**config.mk**
```make
export PLATFORM = ihp-sg13g2
export DESIGN_NAME = led_pwm_engine_flat
export DESIGN_NICKNAME = d
export VERILOG_FILES = /design/src/rtl/led_pwm_pkg.sv /design/src/rtl/led_pwm_engine_if.sv /design/src/rtl/led_pwm_channel.sv /design/src/rtl/led_pwm_engine.sv /design/src/flat_wrapper.sv
export SDC_FILE = /design/constraint.sdc
export NUM_CORES = 1
export LEC_CHECK = 0
export ABC_AREA = 0
export BUFFER_PORTS_ARGS = -buffer_cell sg13g2_buf_2
export CAP_MARGIN = 20
export CORE_MARGIN = 22
export CORE_UTILIZATION = 54
export CTS_CLUSTER_SIZE = 6
export DETAILED_ROUTE_END_ITERATION = 10
export PLACE_DENSITY = 0.72
export SLEW_MARGIN = 25
export SYNTH_ARGS = -nofsm -noshare
export SYNTH_HDL_FRONTEND = slang
export SYNTH_SLANG_ARGS = --single-unit
```
**constraint.sdc**
```tcl
create_clock -name clk -period 1.94 [get_ports clk]
set_input_delay 0.291 -clock clk [delete_from_list [all_inputs] [get_ports clk]]
set_output_delay 0.291 -clock clk [all_outputs]
set_load 0.005 [all_outputs]
```
**src/rtl/led_pwm_pkg.sv**
```systemverilog
// Shared mode encoding for the LED PWM engine and its channels.
package led_pwm_pkg;

   typedef logic [1:0] mode_t;

   localparam mode_t MODE_OFF     = 2'd0;
   localparam mode_t MODE_STATIC  = 2'd1;
   localparam mode_t MODE_BLINK   = 2'd2;
   localparam mode_t MODE_BREATHE = 2'd3;

endpackage

```
**src/rtl/led_pwm_engine_if.sv**
```systemverilog
// Configuration write port of the LED PWM engine: valid/ready plus error pulse.
interface led_pwm_engine_if #(
   parameter int unsigned CH_W  = 2,
   parameter int unsigned PWM_W = 8
) ();
   import led_pwm_pkg::*;

   logic             cfg_valid;
   logic             cfg_ready;
   logic [CH_W-1:0]  cfg_ch;
   mode_t            cfg_mode;
   logic [PWM_W-1:0] cfg_level;
   logic             cfg_err;

   modport master (output cfg_valid, cfg_ch, cfg_mode, cfg_level,
                   input  cfg_ready, cfg_err);
   modport slave  (input  cfg_valid, cfg_ch, cfg_mode, cfg_level,
                   output cfg_ready, cfg_err);
endinterface

```
**src/rtl/led_pwm_channel.sv**
```systemverilog
// One LED channel: committed mode/level, breathe fade state, per-period duty and PWM compare.
module led_pwm_channel
   import led_pwm_pkg::*;
#(
   parameter int unsigned PWM_W = 8
) (
   input  logic             clk,
   input  logic             rst,
   input  logic             boundary_i,
   input  logic             commit_i,
   input  logic             phase_i,
   input  mode_t            mode_i,
   input  logic [PWM_W-1:0] level_i,
   input  logic [PWM_W-1:0] pwm_cnt_i,
   output logic             led_o
);

   mode_t            mode_q,    mode_d;
   logic [PWM_W-1:0] level_q,   level_d;
   logic [PWM_W-1:0] fade_q,    fade_d;
   logic             dir_dn_q,  dir_dn_d;
   logic [PWM_W-1:0] duty_q,    duty_d;
   logic             led_q,     led_d;

   always_comb begin
      mode_d   = mode_q;
      level_d  = level_q;
      fade_d   = fade_q;
      dir_dn_d = dir_dn_q;
      duty_d   = duty_q;
      led_d    = (pwm_cnt_i < duty_q);

      if (boundary_i) begin
         // A fresh commit restarts the fade and skips this boundary's step
         if (commit_i) begin
            mode_d   = mode_i;
            level_d  = level_i;
            fade_d   = '0;
            dir_dn_d = 1'b0;
         end else if (mode_q == MODE_BREATHE) begin
            if (level_q == '0) begin
               fade_d = '0;
            end else if (!dir_dn_q) begin
               if (fade_q >= level_q) begin
                  dir_dn_d = 1'b1;
                  fade_d   = fade_q - PWM_W'(1);
               end else begin
                  fade_d   = fade_q + PWM_W'(1);
               end
            end else if (fade_q == '0) begin
               dir_dn_d = 1'b0;
               fade_d   = PWM_W'(1);
            end else begin
               fade_d   = fade_q - PWM_W'(1);
            end
         end

         case (mode_d)
            MODE_OFF:     duty_d = '0;
            MODE_STATIC:  duty_d = level_d;
            MODE_BLINK:   duty_d = phase_i ? level_d : '0;
            MODE_BREATHE: duty_d = fade_d;
         endcase
      end
   end

   always_ff @(posedge clk) begin
      if (rst) begin
         mode_q   <= MODE_OFF;
         level_q  <= '0;
         fade_q   <= '0;
         dir_dn_q <= 1'b0;
         duty_q   <= '0;
         led_q    <= 1'b0;
      end else begin
         mode_q   <= mode_d;
         level_q  <= level_d;
         fade_q   <= fade_d;
         dir_dn_q <= dir_dn_d;
         duty_q   <= duty_d;
         led_q    <= led_d;
      end
   end

   assign led_o = led_q;

endmodule

```
**src/rtl/led_pwm_engine.sv**
```systemverilog
// Multi-channel LED PWM engine: shared timebase, blink phase, and a one-deep config shadow
// that commits only at PWM period boundaries.
module led_pwm_engine
   import led_pwm_pkg::*;
#(
   parameter int unsigned CHANNELS = 3,
   parameter int unsigned PWM_W    = 8,
   parameter int unsigned PRESC_W  = 4,
   parameter int unsigned BLINK_W  = 3
) (
   input  logic                clk,
   input  logic                rst,
   led_pwm_engine_if.slave     cfg,
   output logic                period_tick,
   output logic [CHANNELS-1:0] led
);

   localparam int unsigned CH_W = (CHANNELS > 1) ? $clog2(CHANNELS) : 1;

   logic [PRESC_W-1:0] presc_q,       presc_d;
   logic [PWM_W-1:0]   pwm_cnt_q,     pwm_cnt_d;
   logic [BLINK_W-1:0] blink_cnt_q,   blink_cnt_d;
   logic               phase_q,       phase_d;
   logic               period_tick_q, period_tick_d;
   logic               pending_q,     pending_d;
   logic               ready_q,       ready_d;
   logic               err_q,         err_d;
   logic [CH_W-1:0]    sh_ch_q,       sh_ch_d;
   mode_t              sh_mode_q,     sh_mode_d;
   logic [PWM_W-1:0]   sh_level_q,    sh_level_d;

   logic tick;
   logic boundary;
   logic accept;
   logic ch_ok;

   always_comb begin
      tick          = (presc_q == '1);
      boundary      = tick && (pwm_cnt_q == '1);
      presc_d       = presc_q + PRESC_W'(1);
      pwm_cnt_d     = tick ? pwm_cnt_q + PWM_W'(1) : pwm_cnt_q;
      blink_cnt_d   = boundary ? blink_cnt_q + BLINK_W'(1) : blink_cnt_q;
      phase_d       = phase_q ^ (boundary && (blink_cnt_q == '1));
      period_tick_d = boundary;

      accept     = cfg.cfg_valid && ready_q;
      ch_ok      = (32'(cfg.cfg_ch) < CHANNELS);
      pending_d  = pending_q;
      sh_ch_d    = sh_ch_q;
      sh_mode_d  = sh_mode_q;
      sh_level_d = sh_level_q;
      err_d      = 1'b0;

      // Ready implies nothing pending, so an accept never collides with a commit
      if (boundary && pending_q) pending_d = 1'b0;
      if (accept) begin
         if (ch_ok) begin
            pending_d  = 1'b1;
            sh_ch_d    = cfg.cfg_ch;
            sh_mode_d  = cfg.cfg_mode;
            sh_level_d = cfg.cfg_level;
         end else begin
            err_d      = 1'b1;
         end
      end
      ready_d = !pending_d;
   end

   always_ff @(posedge clk) begin
      if (rst) begin
         presc_q       <= '0;
         pwm_cnt_q     <= '0;
         blink_cnt_q   <= '0;
         phase_q       <= 1'b0;
         period_tick_q <= 1'b0;
         pending_q     <= 1'b0;
         ready_q       <= 1'b0;
         err_q         <= 1'b0;
         sh_ch_q       <= '0;
         sh_mode_q     <= MODE_OFF;
         sh_level_q    <= '0;
      end else begin
         presc_q       <= presc_d;
         pwm_cnt_q     <= pwm_cnt_d;
         blink_cnt_q   <= blink_cnt_d;
         phase_q       <= phase_d;
         period_tick_q <= period_tick_d;
         pending_q     <= pending_d;
         ready_q       <= ready_d;
         err_q         <= err_d;
         sh_ch_q       <= sh_ch_d;
         sh_mode_q     <= sh_mode_d;
         sh_level_q    <= sh_level_d;
      end
   end

   assign cfg.cfg_ready = ready_q;
   assign cfg.cfg_err   = err_q;
   assign period_tick   = period_tick_q;

   for (genvar i = 0; i < int'(CHANNELS); i++) begin : g_ch
      logic commit;
      assign commit = boundary && pending_q && (sh_ch_q == CH_W'(i));

      led_pwm_channel #(.PWM_W(PWM_W)) u_ch (
         .clk        (clk),
         .rst        (rst),
         .boundary_i (boundary),
         .commit_i   (commit),
         .phase_i    (phase_d),
         .mode_i     (sh_mode_q),
         .level_i    (sh_level_q),
         .pwm_cnt_i  (pwm_cnt_q),
         .led_o      (led[i])
      );
   end

endmodule

```
**src/flat_wrapper.sv**
```systemverilog
// flat-port wrapper written by rule: the top's interface ports become plain ports
module led_pwm_engine_flat import led_pwm_pkg::*;
#(
   parameter int unsigned CHANNELS = 3,
   parameter int unsigned PWM_W    = 8,
   parameter int unsigned PRESC_W  = 4,
   parameter int unsigned BLINK_W  = 3
)
  (clk, rst, period_tick, led, cfg_cfg_valid, cfg_cfg_ch, cfg_cfg_mode, cfg_cfg_level, cfg_cfg_ready, cfg_cfg_err);
  led_pwm_engine_if #(.CH_W(2), .PWM_W(PWM_W)) cfg_i ();
  input  logic clk;
  input  logic rst;
  output logic period_tick;
  output logic [CHANNELS-1:0] led;
  input wire logic [$bits(cfg_i.cfg_valid)-1:0] cfg_cfg_valid;
  input wire logic [$bits(cfg_i.cfg_ch)-1:0] cfg_cfg_ch;
  input wire logic [$bits(cfg_i.cfg_mode)-1:0] cfg_cfg_mode;
  input wire logic [$bits(cfg_i.cfg_level)-1:0] cfg_cfg_level;
  output wire logic [$bits(cfg_i.cfg_ready)-1:0] cfg_cfg_ready;
  output wire logic [$bits(cfg_i.cfg_err)-1:0] cfg_cfg_err;
  assign cfg_i.cfg_valid = cfg_cfg_valid;
  assign cfg_i.cfg_ch = cfg_cfg_ch;
  assign cfg_i.cfg_mode = cfg_cfg_mode;
  assign cfg_i.cfg_level = cfg_cfg_level;
  assign cfg_cfg_ready = cfg_i.cfg_ready;
  assign cfg_cfg_err = cfg_i.cfg_err;
  led_pwm_engine #(.CHANNELS(CHANNELS), .PWM_W(PWM_W), .PRESC_W(PRESC_W), .BLINK_W(BLINK_W)) u_core (.clk(clk), .rst(rst), .cfg(cfg_i), .period_tick(period_tick), .led(led));
endmodule
```
==> results.py, run 1 <==
metrics = {
    "run_status": {
        "outcome": "finished with violations",
        "violations": "fanout limit",
    },
    "power": {
        "p_leak_nw": 608,
        "power_density_mw_per_mm2": 428,
        "vdd_ir_drop_max_uv": 14800,
    },
    "final_layout": {
        "diodes": 0,
        "area_delta_synth_final_pct": 19.1,
        "final_cells": 1146,
        "drive_gt1_frac": 0.0785,
        "fillerInstances": 1262,
        "multiInputGateArea_mm2": 0.00689,
        "fin_nets": 1151,
        "seqCellArea_mm2": 0.00568,
    },
    "grt": {
        "grt_pass1_vias": 7059,
        "grt.total_usage": 0.0930,
        "grt_pass1_wl_mm": 44.7,
        "grt_overflow": 0,
        "antenna_found_initial": 0,
        "grt_max_degree": 17,
    },
    "clock_network": {
        "cts_hold_buf": 0,
        "clk_pin_slew_ns": 0.02,
        "cts.path.max_buffers": 3,
        "cts_buffers": 49,
        "cts_root_buf": "buf_8",
        "insertion_delay_ns": 0.37,
        "htreeDepth": 5,
        "cts.sinks": 116,
        "cts_tree": "built",
    },
    "logic_synthesis": {
        "yosys.area.top_type": "dfrbpq_1",
        "synth.cell_area_mm2": 0.0134,
        "synth_area_leaders": "dfrbpq_1 (42%), nand2_1 (6.5%), a21oi_1 (5.9%)",
        "netlist_instances": 940,
        "yosysWarningCount": 1,
        "syn_avg_cell_area_um2": 14.3,
        "yosys_register_bits": 116,
        "yosysSeqAreaShare": 0.423,
        "synth_cell_types": 36,
        "synth_top_area_frac": 0.423,
    },
    "floorplanning": {
        "num_rows": 41,
        "die_h_um": 202,
        "start_util": 0.551,
        "dieArea_mm2": 0.0407,
        "ios": 21,
        "fp.coreArea_mm2": 0.0244,
        "die_width_um": 202,
        "taps": 0,
    },
    "sta": {
        "slew_headroom": 0.832,
        "hold_viol": 0,
        "slew_violations": 0,
        "drv_fanout": 1,
        "fin_skew_ns": 0.00571,
        "min_period_ns": 1.81,
        "hold_ws_ns": 0.0928,
        "period_share": 0.931,
        "setup_viol": 0,
        "tns_ns": 0,
        "fmax_mhz": 553,
        "worst_pin_slew_ns": 0.421,
    },
    "detailed_routing": {
        "antenna_left": 0,
        "drt_first_pass_iters": 4,
        "drcViolationCount": 0,
        "routed_wl_mm": 28.1,
        "vias": 6975,
        "initialDrtViolationCount": 378,
        "via_per_inst": 6.09,
        "wl_per_cell_um": 24.6,
    },
    "critical_path": {
        "slowest_stage": "xnor2_1",
        "worst-path-max-fanout": 5,
        "worstPathArrival_ns": 2.06,
        "cpPeakStageDelay_ns": 0.27,
        "critPathMostFrequentCell": "nand4_1",
        "cp_data_required_time_ns": 2.19,
        "path_buf_inv": 2,
        "critPathCaptureType": "flop",
        "start_kind": "flop",
        "path_delay_family": "simple AND/OR/NAND/NOR gates",
        "worstSetupPathType": "reg2reg",
        "path_cells": "nand4_1 > buf_2 > buf_1 > nor4_2 > nand2_1 > xnor2_1 > a21o_1 > nand4_1 > a21oi_1 > or2_1",
    },
    "placed_design": {
        "place_inst": 1075,
        "hpwlAfterDp_mm": 21.3,
        "place.gp.congestion": 0.505,
        "port_buffers": 20,
    },
    "job": {
        "drv_cap": 0,
    },
    "hold_path": {
        "hold_path.class": "in2reg",
    },
}
[cells by family after synthesis]
logic type      share of synthesized area
xor+xnor                           0.0216
flops                               0.423
other cells                      0.000540
simple gates                        0.286
buf+inv                            0.0653
compound gates                      0.169
mux                                0.0352
[path summary, 6_finish.rpt]
kind	end	slack (ns)	startpoint	depth (start not counted)
max	u_core.g_ch[0].u_ch.duty_q[0]	0.13	u_core.presc_q[1]	10
min	u_core.sh_level_q[4]	0.09	cfg_cfg_level[4]	3
max reg2reg	u_core.g_ch[0].u_ch.duty_q[0]	0.13	u_core.presc_q[1]	10
min reg2reg	u_core.g_ch[0].u_ch.fade_q[7]	0.32	u_core.g_ch[0].u_ch.fade_q[7]	2
[timing repair]
item,in CTS,in global routing
setup buffers,0,10
setup endpoints to repair,0,38
resized for setup,0,1
[per-stage QoR]
stage                     area (um2)  setup slack (ns)  power (mW)   util
final                          16000             0.133        6.86  0.656
after global routing           16000           -0.0177        7.04  0.656
after CTS                      15900            0.0472        6.88  0.653
after detailed placement       14400            0.0835        3.43  0.588
after global placement         14400             0.116        3.42  0.588
after floorplan                14300             0.333        3.38      -
[power breakdown]
group          switching, mW  total (mW)  internal, mW
logic                 0.0868       0.119        0.0316
registers             0.0189        3.29          3.27
clock network          0.992        3.45          2.46
[registers in the layout, indices dropped and copies added, names as in the netlist]
signal                     flops
u_core.g_ch.u_ch.mode_q        6
u_core.cfg.cfg_err             1
u_core.sh_level_q              8
u_core.phase_q                 1
u_core.pwm_cnt_q               8
u_core.g_ch.u_ch.duty_q       24
u_core.blink_cnt_q             3
u_core.presc_q                 4
u_core.g_ch.u_ch.dir_dn_q      3
u_core.sh_mode_q               2
u_core.g_ch.u_ch.fade_q       24
u_core.g_ch.u_ch.led_o         3
u_core.sh_ch_q                 2
u_core.pending_q               1
u_core.g_ch.u_ch.level_q      24
u_core.cfg.cfg_ready           1
u_core.period_tick             1
[placed cells by master, fill, tap and decap left out]
master / n
or2_1: 9
nand3b_1: 3
a21oi_1: 88
nor2b_1: 34
a22oi_1: 28
a21o_1: 18
nor2_2: 5
a21oi_2: 1
buf_16: 16
dfrbpq_1: 116
xor2_1: 6
inv_1: 55
nand4_1: 14
nand2_2: 2
or3_1: 6
buf_4: 1
xnor2_1: 14
mux2_2: 1
nand2_1: 120
buf_8: 33
a221oi_1: 26
buf_1: 76
and4_1: 3
buf_2: 26
nor2_1: 72
mux2_1: 25
nand3_1: 24
nor3_2: 1
nor3_1: 32
nand2b_1: 49
or4_1: 5
and2_1: 41
o21ai_1: 60
nor4_1: 11
nor4_2: 4
and3_1: 5
tiehi: 116
[synthesized netlist by cell type, drive strengths merged]
master and n:
a21o 18, a21oi 89, a221oi 26, a22oi 28, and2 41, and3 5, and4 3, buf 73
dfrbpq 116, inv 43, mux2 26, nand2 122, nand2b 49, nand3 24, nand3b 3, nand4 14
nor2 77, nor2b 34, nor3 33, nor4 15, o21ai 60, or2 9, or3 6, or4 5
tiehi 1, xnor2 14, xor2 6
[layout make-up]
cell class | count | share of cell area
Clock inverter | 12 | 0.00408
Tie cell | 116 | 0.0526
Multi-Input combinational cell | 707 | 0.430
Timing Repair Buffer | 103 | 0.0501
Clock buffer | 49 | 0.0939
Inverter | 43 | 0.0146
Sequential cell | 116 | 0.355
[worst register-to-register path: stages, from the launching register on]
cell and delay (ns):
dfrbpq_1 0.22, nand4_1 0.13, buf_2 0.12, buf_1 0.08, nor4_2 0.18, nand2_1 0.10
xnor2_1 0.27, a21o_1 0.26, nand4_1 0.14, a21oi_1 0.10, or2_1 0.09
[per-layer routing]
| metal | wire (um) | global-route usage | part of all wire |
|---|---|---|---|
| Metal5 | 58 | 0 | 0.0021 |
| Metal2 | 13800 | 0.218 | 0.49 |
| Metal4 | 1310 | 0.00376 | 0.046 |
| Metal3 | 13000 | 0.157 | 0.46 |
Power figures use the tool's default switching activity.
==> run 2: changes to the inputs <==
==> constraint.sdc (replaced) <==
create_clock -name clk -period 1.85 [get_ports clk]
set_input_delay 0.2775 -clock clk [delete_from_list [all_inputs] [get_ports clk]]
set_output_delay 0.2775 -clock clk [all_outputs]
set_load 0.005 [all_outputs]
==> run 2 against run 1 <==
- the run still ends with fanout limit unresolved
- sequential share of layout area shrank 0.26 points
- count of clock-buffer cells in the layout unchanged
- core utilization grew 0.48 points
- via count rose by 0.92%
- sequential power increased by 5%
- clock skew about the same
- highest routed layer is now Metal4
- flip-flop and latch count stayed put
- critical path type unchanged
==> results.py, run 2 (same netlist as run 1, synthesis figures left out) <==
metrics = {
    "grt": {
        "grt_pass1_vias": 7055,
        "grt_pass1_wl_mm": 44.1,
        "antenna_found_initial": 0,
        "grt_overflow": 0,
        "grt.total_usage": 0.0915,
        "grt_max_degree": 17,
    },
    "detailed_routing": {
        "wl_per_cell_um": 23.9,
        "via_per_inst": 6.06,
        "antenna_left": 0,
        "routed_wl_mm": 27.8,
        "drcViolationCount": 0,
        "drt_first_pass_iters": 5,
        "vias": 7039,
        "initialDrtViolationCount": 386,
    },
    "critical_path": {
        "rr_worst_depth": 9,
        "worst-path-max-fanout": 8,
        "worstReg2RegStart": "u_core.presc_q[3]",
        "rr_endpoint": "u_core.g_ch[1].u_ch.duty_q[3]",
        "r2r_slack_ns": 0.13,
        "cp_data_required_time_ns": 2.10,
        "worstSetupPathType": "reg2reg",
        "start_kind": "flop",
        "critPathCaptureType": "flop",
        "worstPathArrival_ns": 1.97,
    },
    "final_layout": {
        "diodes": 0,
        "final_cells": 1162,
        "drive_gt1_frac": 0.0783,
        "layout_commonest_cell": "nand2_1",
        "fin_nets": 1167,
        "top_regs": "u_core.g_ch.u_ch.duty_q: 24 flops, u_core.g_ch.u_ch.fade_q: 24 flops, u_core.g_ch.u_ch.level_q: 24 flops",
        "area_delta_synth_final_pct": 20.0,
        "finalCoreUtilization": 0.661,
        "layout_common_cells": "nand2_1 (120), dfrbpq_1 (116), tiehi (116)",
    },
    "placed_design": {
        "place.gp.congestion": 0.502,
        "port_buffers": 20,
        "hpwlAfterDp_mm": 21.3,
        "place_inst": 1095,
    },
    "clock_network": {
        "cts_buffers": 49,
        "insertion_delay_ns": 0.37,
        "clk_pin_slew_ns": 0.02,
        "cts.path.max_buffers": 3,
        "cts_root_buf": "buf_8",
        "cts_tree": "built",
        "htreeDepth": 5,
        "cts.sinks": 116,
    },
    "floorplanning": {
        "num_rows": 41,
        "taps": 0,
        "ios": 21,
        "die_width_um": 202,
        "start_util": 0.551,
        "fp.coreArea_mm2": 0.0244,
        "dieArea_mm2": 0.0407,
        "die_h_um": 202,
    },
    "hold_path": {
        "worstHoldPathCells": 3,
        "hold_path.class": "in2reg",
        "min_from": "cfg_cfg_mode[1]",
        "hold_end": "u_core.sh_mode_q[1]",
    },
    "sta": {
        "slew_violations": 0,
        "min_period_ns": 1.72,
        "hold_viol": 0,
        "worst_pin_slew_ns": 0.396,
        "setup_viol": 0,
        "period_share": 0.928,
        "slew_headroom": 0.842,
        "fmax_mhz": 582,
        "fin_skew_ns": 0.00531,
        "drv_fanout": 1,
    },
    "power": {
        "power_density_mw_per_mm2": 445,
        "p_leak_nw": 608,
        "vdd_ir_drop_max_uv": 13500,
    },
    "run_status": {
        "violations": "fanout limit",
        "outcome": "finished with violations",
    },
    "job": {
        "drv_cap": 0,
    },
}
## run 2: changes by cell type in the layout (fill, tap and decap cells not counted)
cell    delta
and4_2     +1
or4_2      +1
and4_1     -1
buf_1     +17
buf_2      -1
or4_1      -1
## run 2: power breakdown
part | switching, mW | internal (mW) | total [mW]
clock | 1.03 | 2.58 | 3.61
combinational | 0.0923 | 0.0347 | 0.127
sequential | 0.0179 | 3.43 | 3.44
total | 1.14 | 6.04 | 7.18
## run 2: what timing repair did
item	in CTS	in global routing
gates resized for setup	0	3
hold buffers	0	0
setup buffers	0	6
setup endpoints to repair	0	35
## run 2: per-layer routing
metal   wire, um  part of all wire  up-vias  GRT usage
Metal5         0                 0        -          0
Metal2     13500              0.49     3155      0.219
Metal3     12900              0.47      232      0.154
Metal1         -                 -     3652          -
Metal4      1340             0.048        0          0
## run 2: area by class of cell
type                            count  area, um2
Timing Repair Buffer              119        916
Fill cell                        1236       8270
Sequential cell                   116       5680
Inverter                           43        234
Multi-Input combinational cell    707       6890
Clock buffer                       49       1500
Clock inverter                     12       65.3
Tie cell                          116        842
## run 2: worst max-delay path: stages (launching register included)
cell and delay (ns):
dfrbpq_1 0.20, nand4_1 0.12, buf_2 0.12, nor4_1 0.21, nand2_1 0.12, xnor2_1 0.27, a21o_1 0.28, nand3_1 0.12
a21oi_1 0.09, or2_1 0.08
## run 2: metrics by stage
step	setup TNS, ns	hold slack [ns]	setup WS (ns)	instance area [um2]	total power [mW]
floorplan	0	0.279	0.243	14300	3.55
CTS	0	0.0645	0.00343	16100	7.20
detailed placement	0	0.301	0.0500	14500	3.59
global placement	0	0.300	0.0137	14500	3.59
global route	-0.0300	0.0625	-0.0136	16100	7.35
finish	0	0.0808	0.133	16100	7.18
## run 2: how the worst max path moves through the flow
stage	to	from	cells after the start	slack, ns
final	u_core.g_ch[1].u_ch.duty_q[3]	u_core.presc_q[3]	9	0.13
after global placement	u_core.g_ch[0].u_ch.duty_q[7]	u_core.presc_q[0]	10	0.01
after global routing	u_core.g_ch[1].u_ch.fade_q[5]	u_core.presc_q[3]	10	-0.01
after CTS	u_core.g_ch[0].u_ch.duty_q[7]	u_core.presc_q[0]	10	0.003
after floorplan	u_core.g_ch[2].u_ch.duty_q[2]	u_core.presc_q[0]	12	0.24
after detailed placement	u_core.g_ch[0].u_ch.duty_q[7]	u_core.presc_q[0]	10	0.05
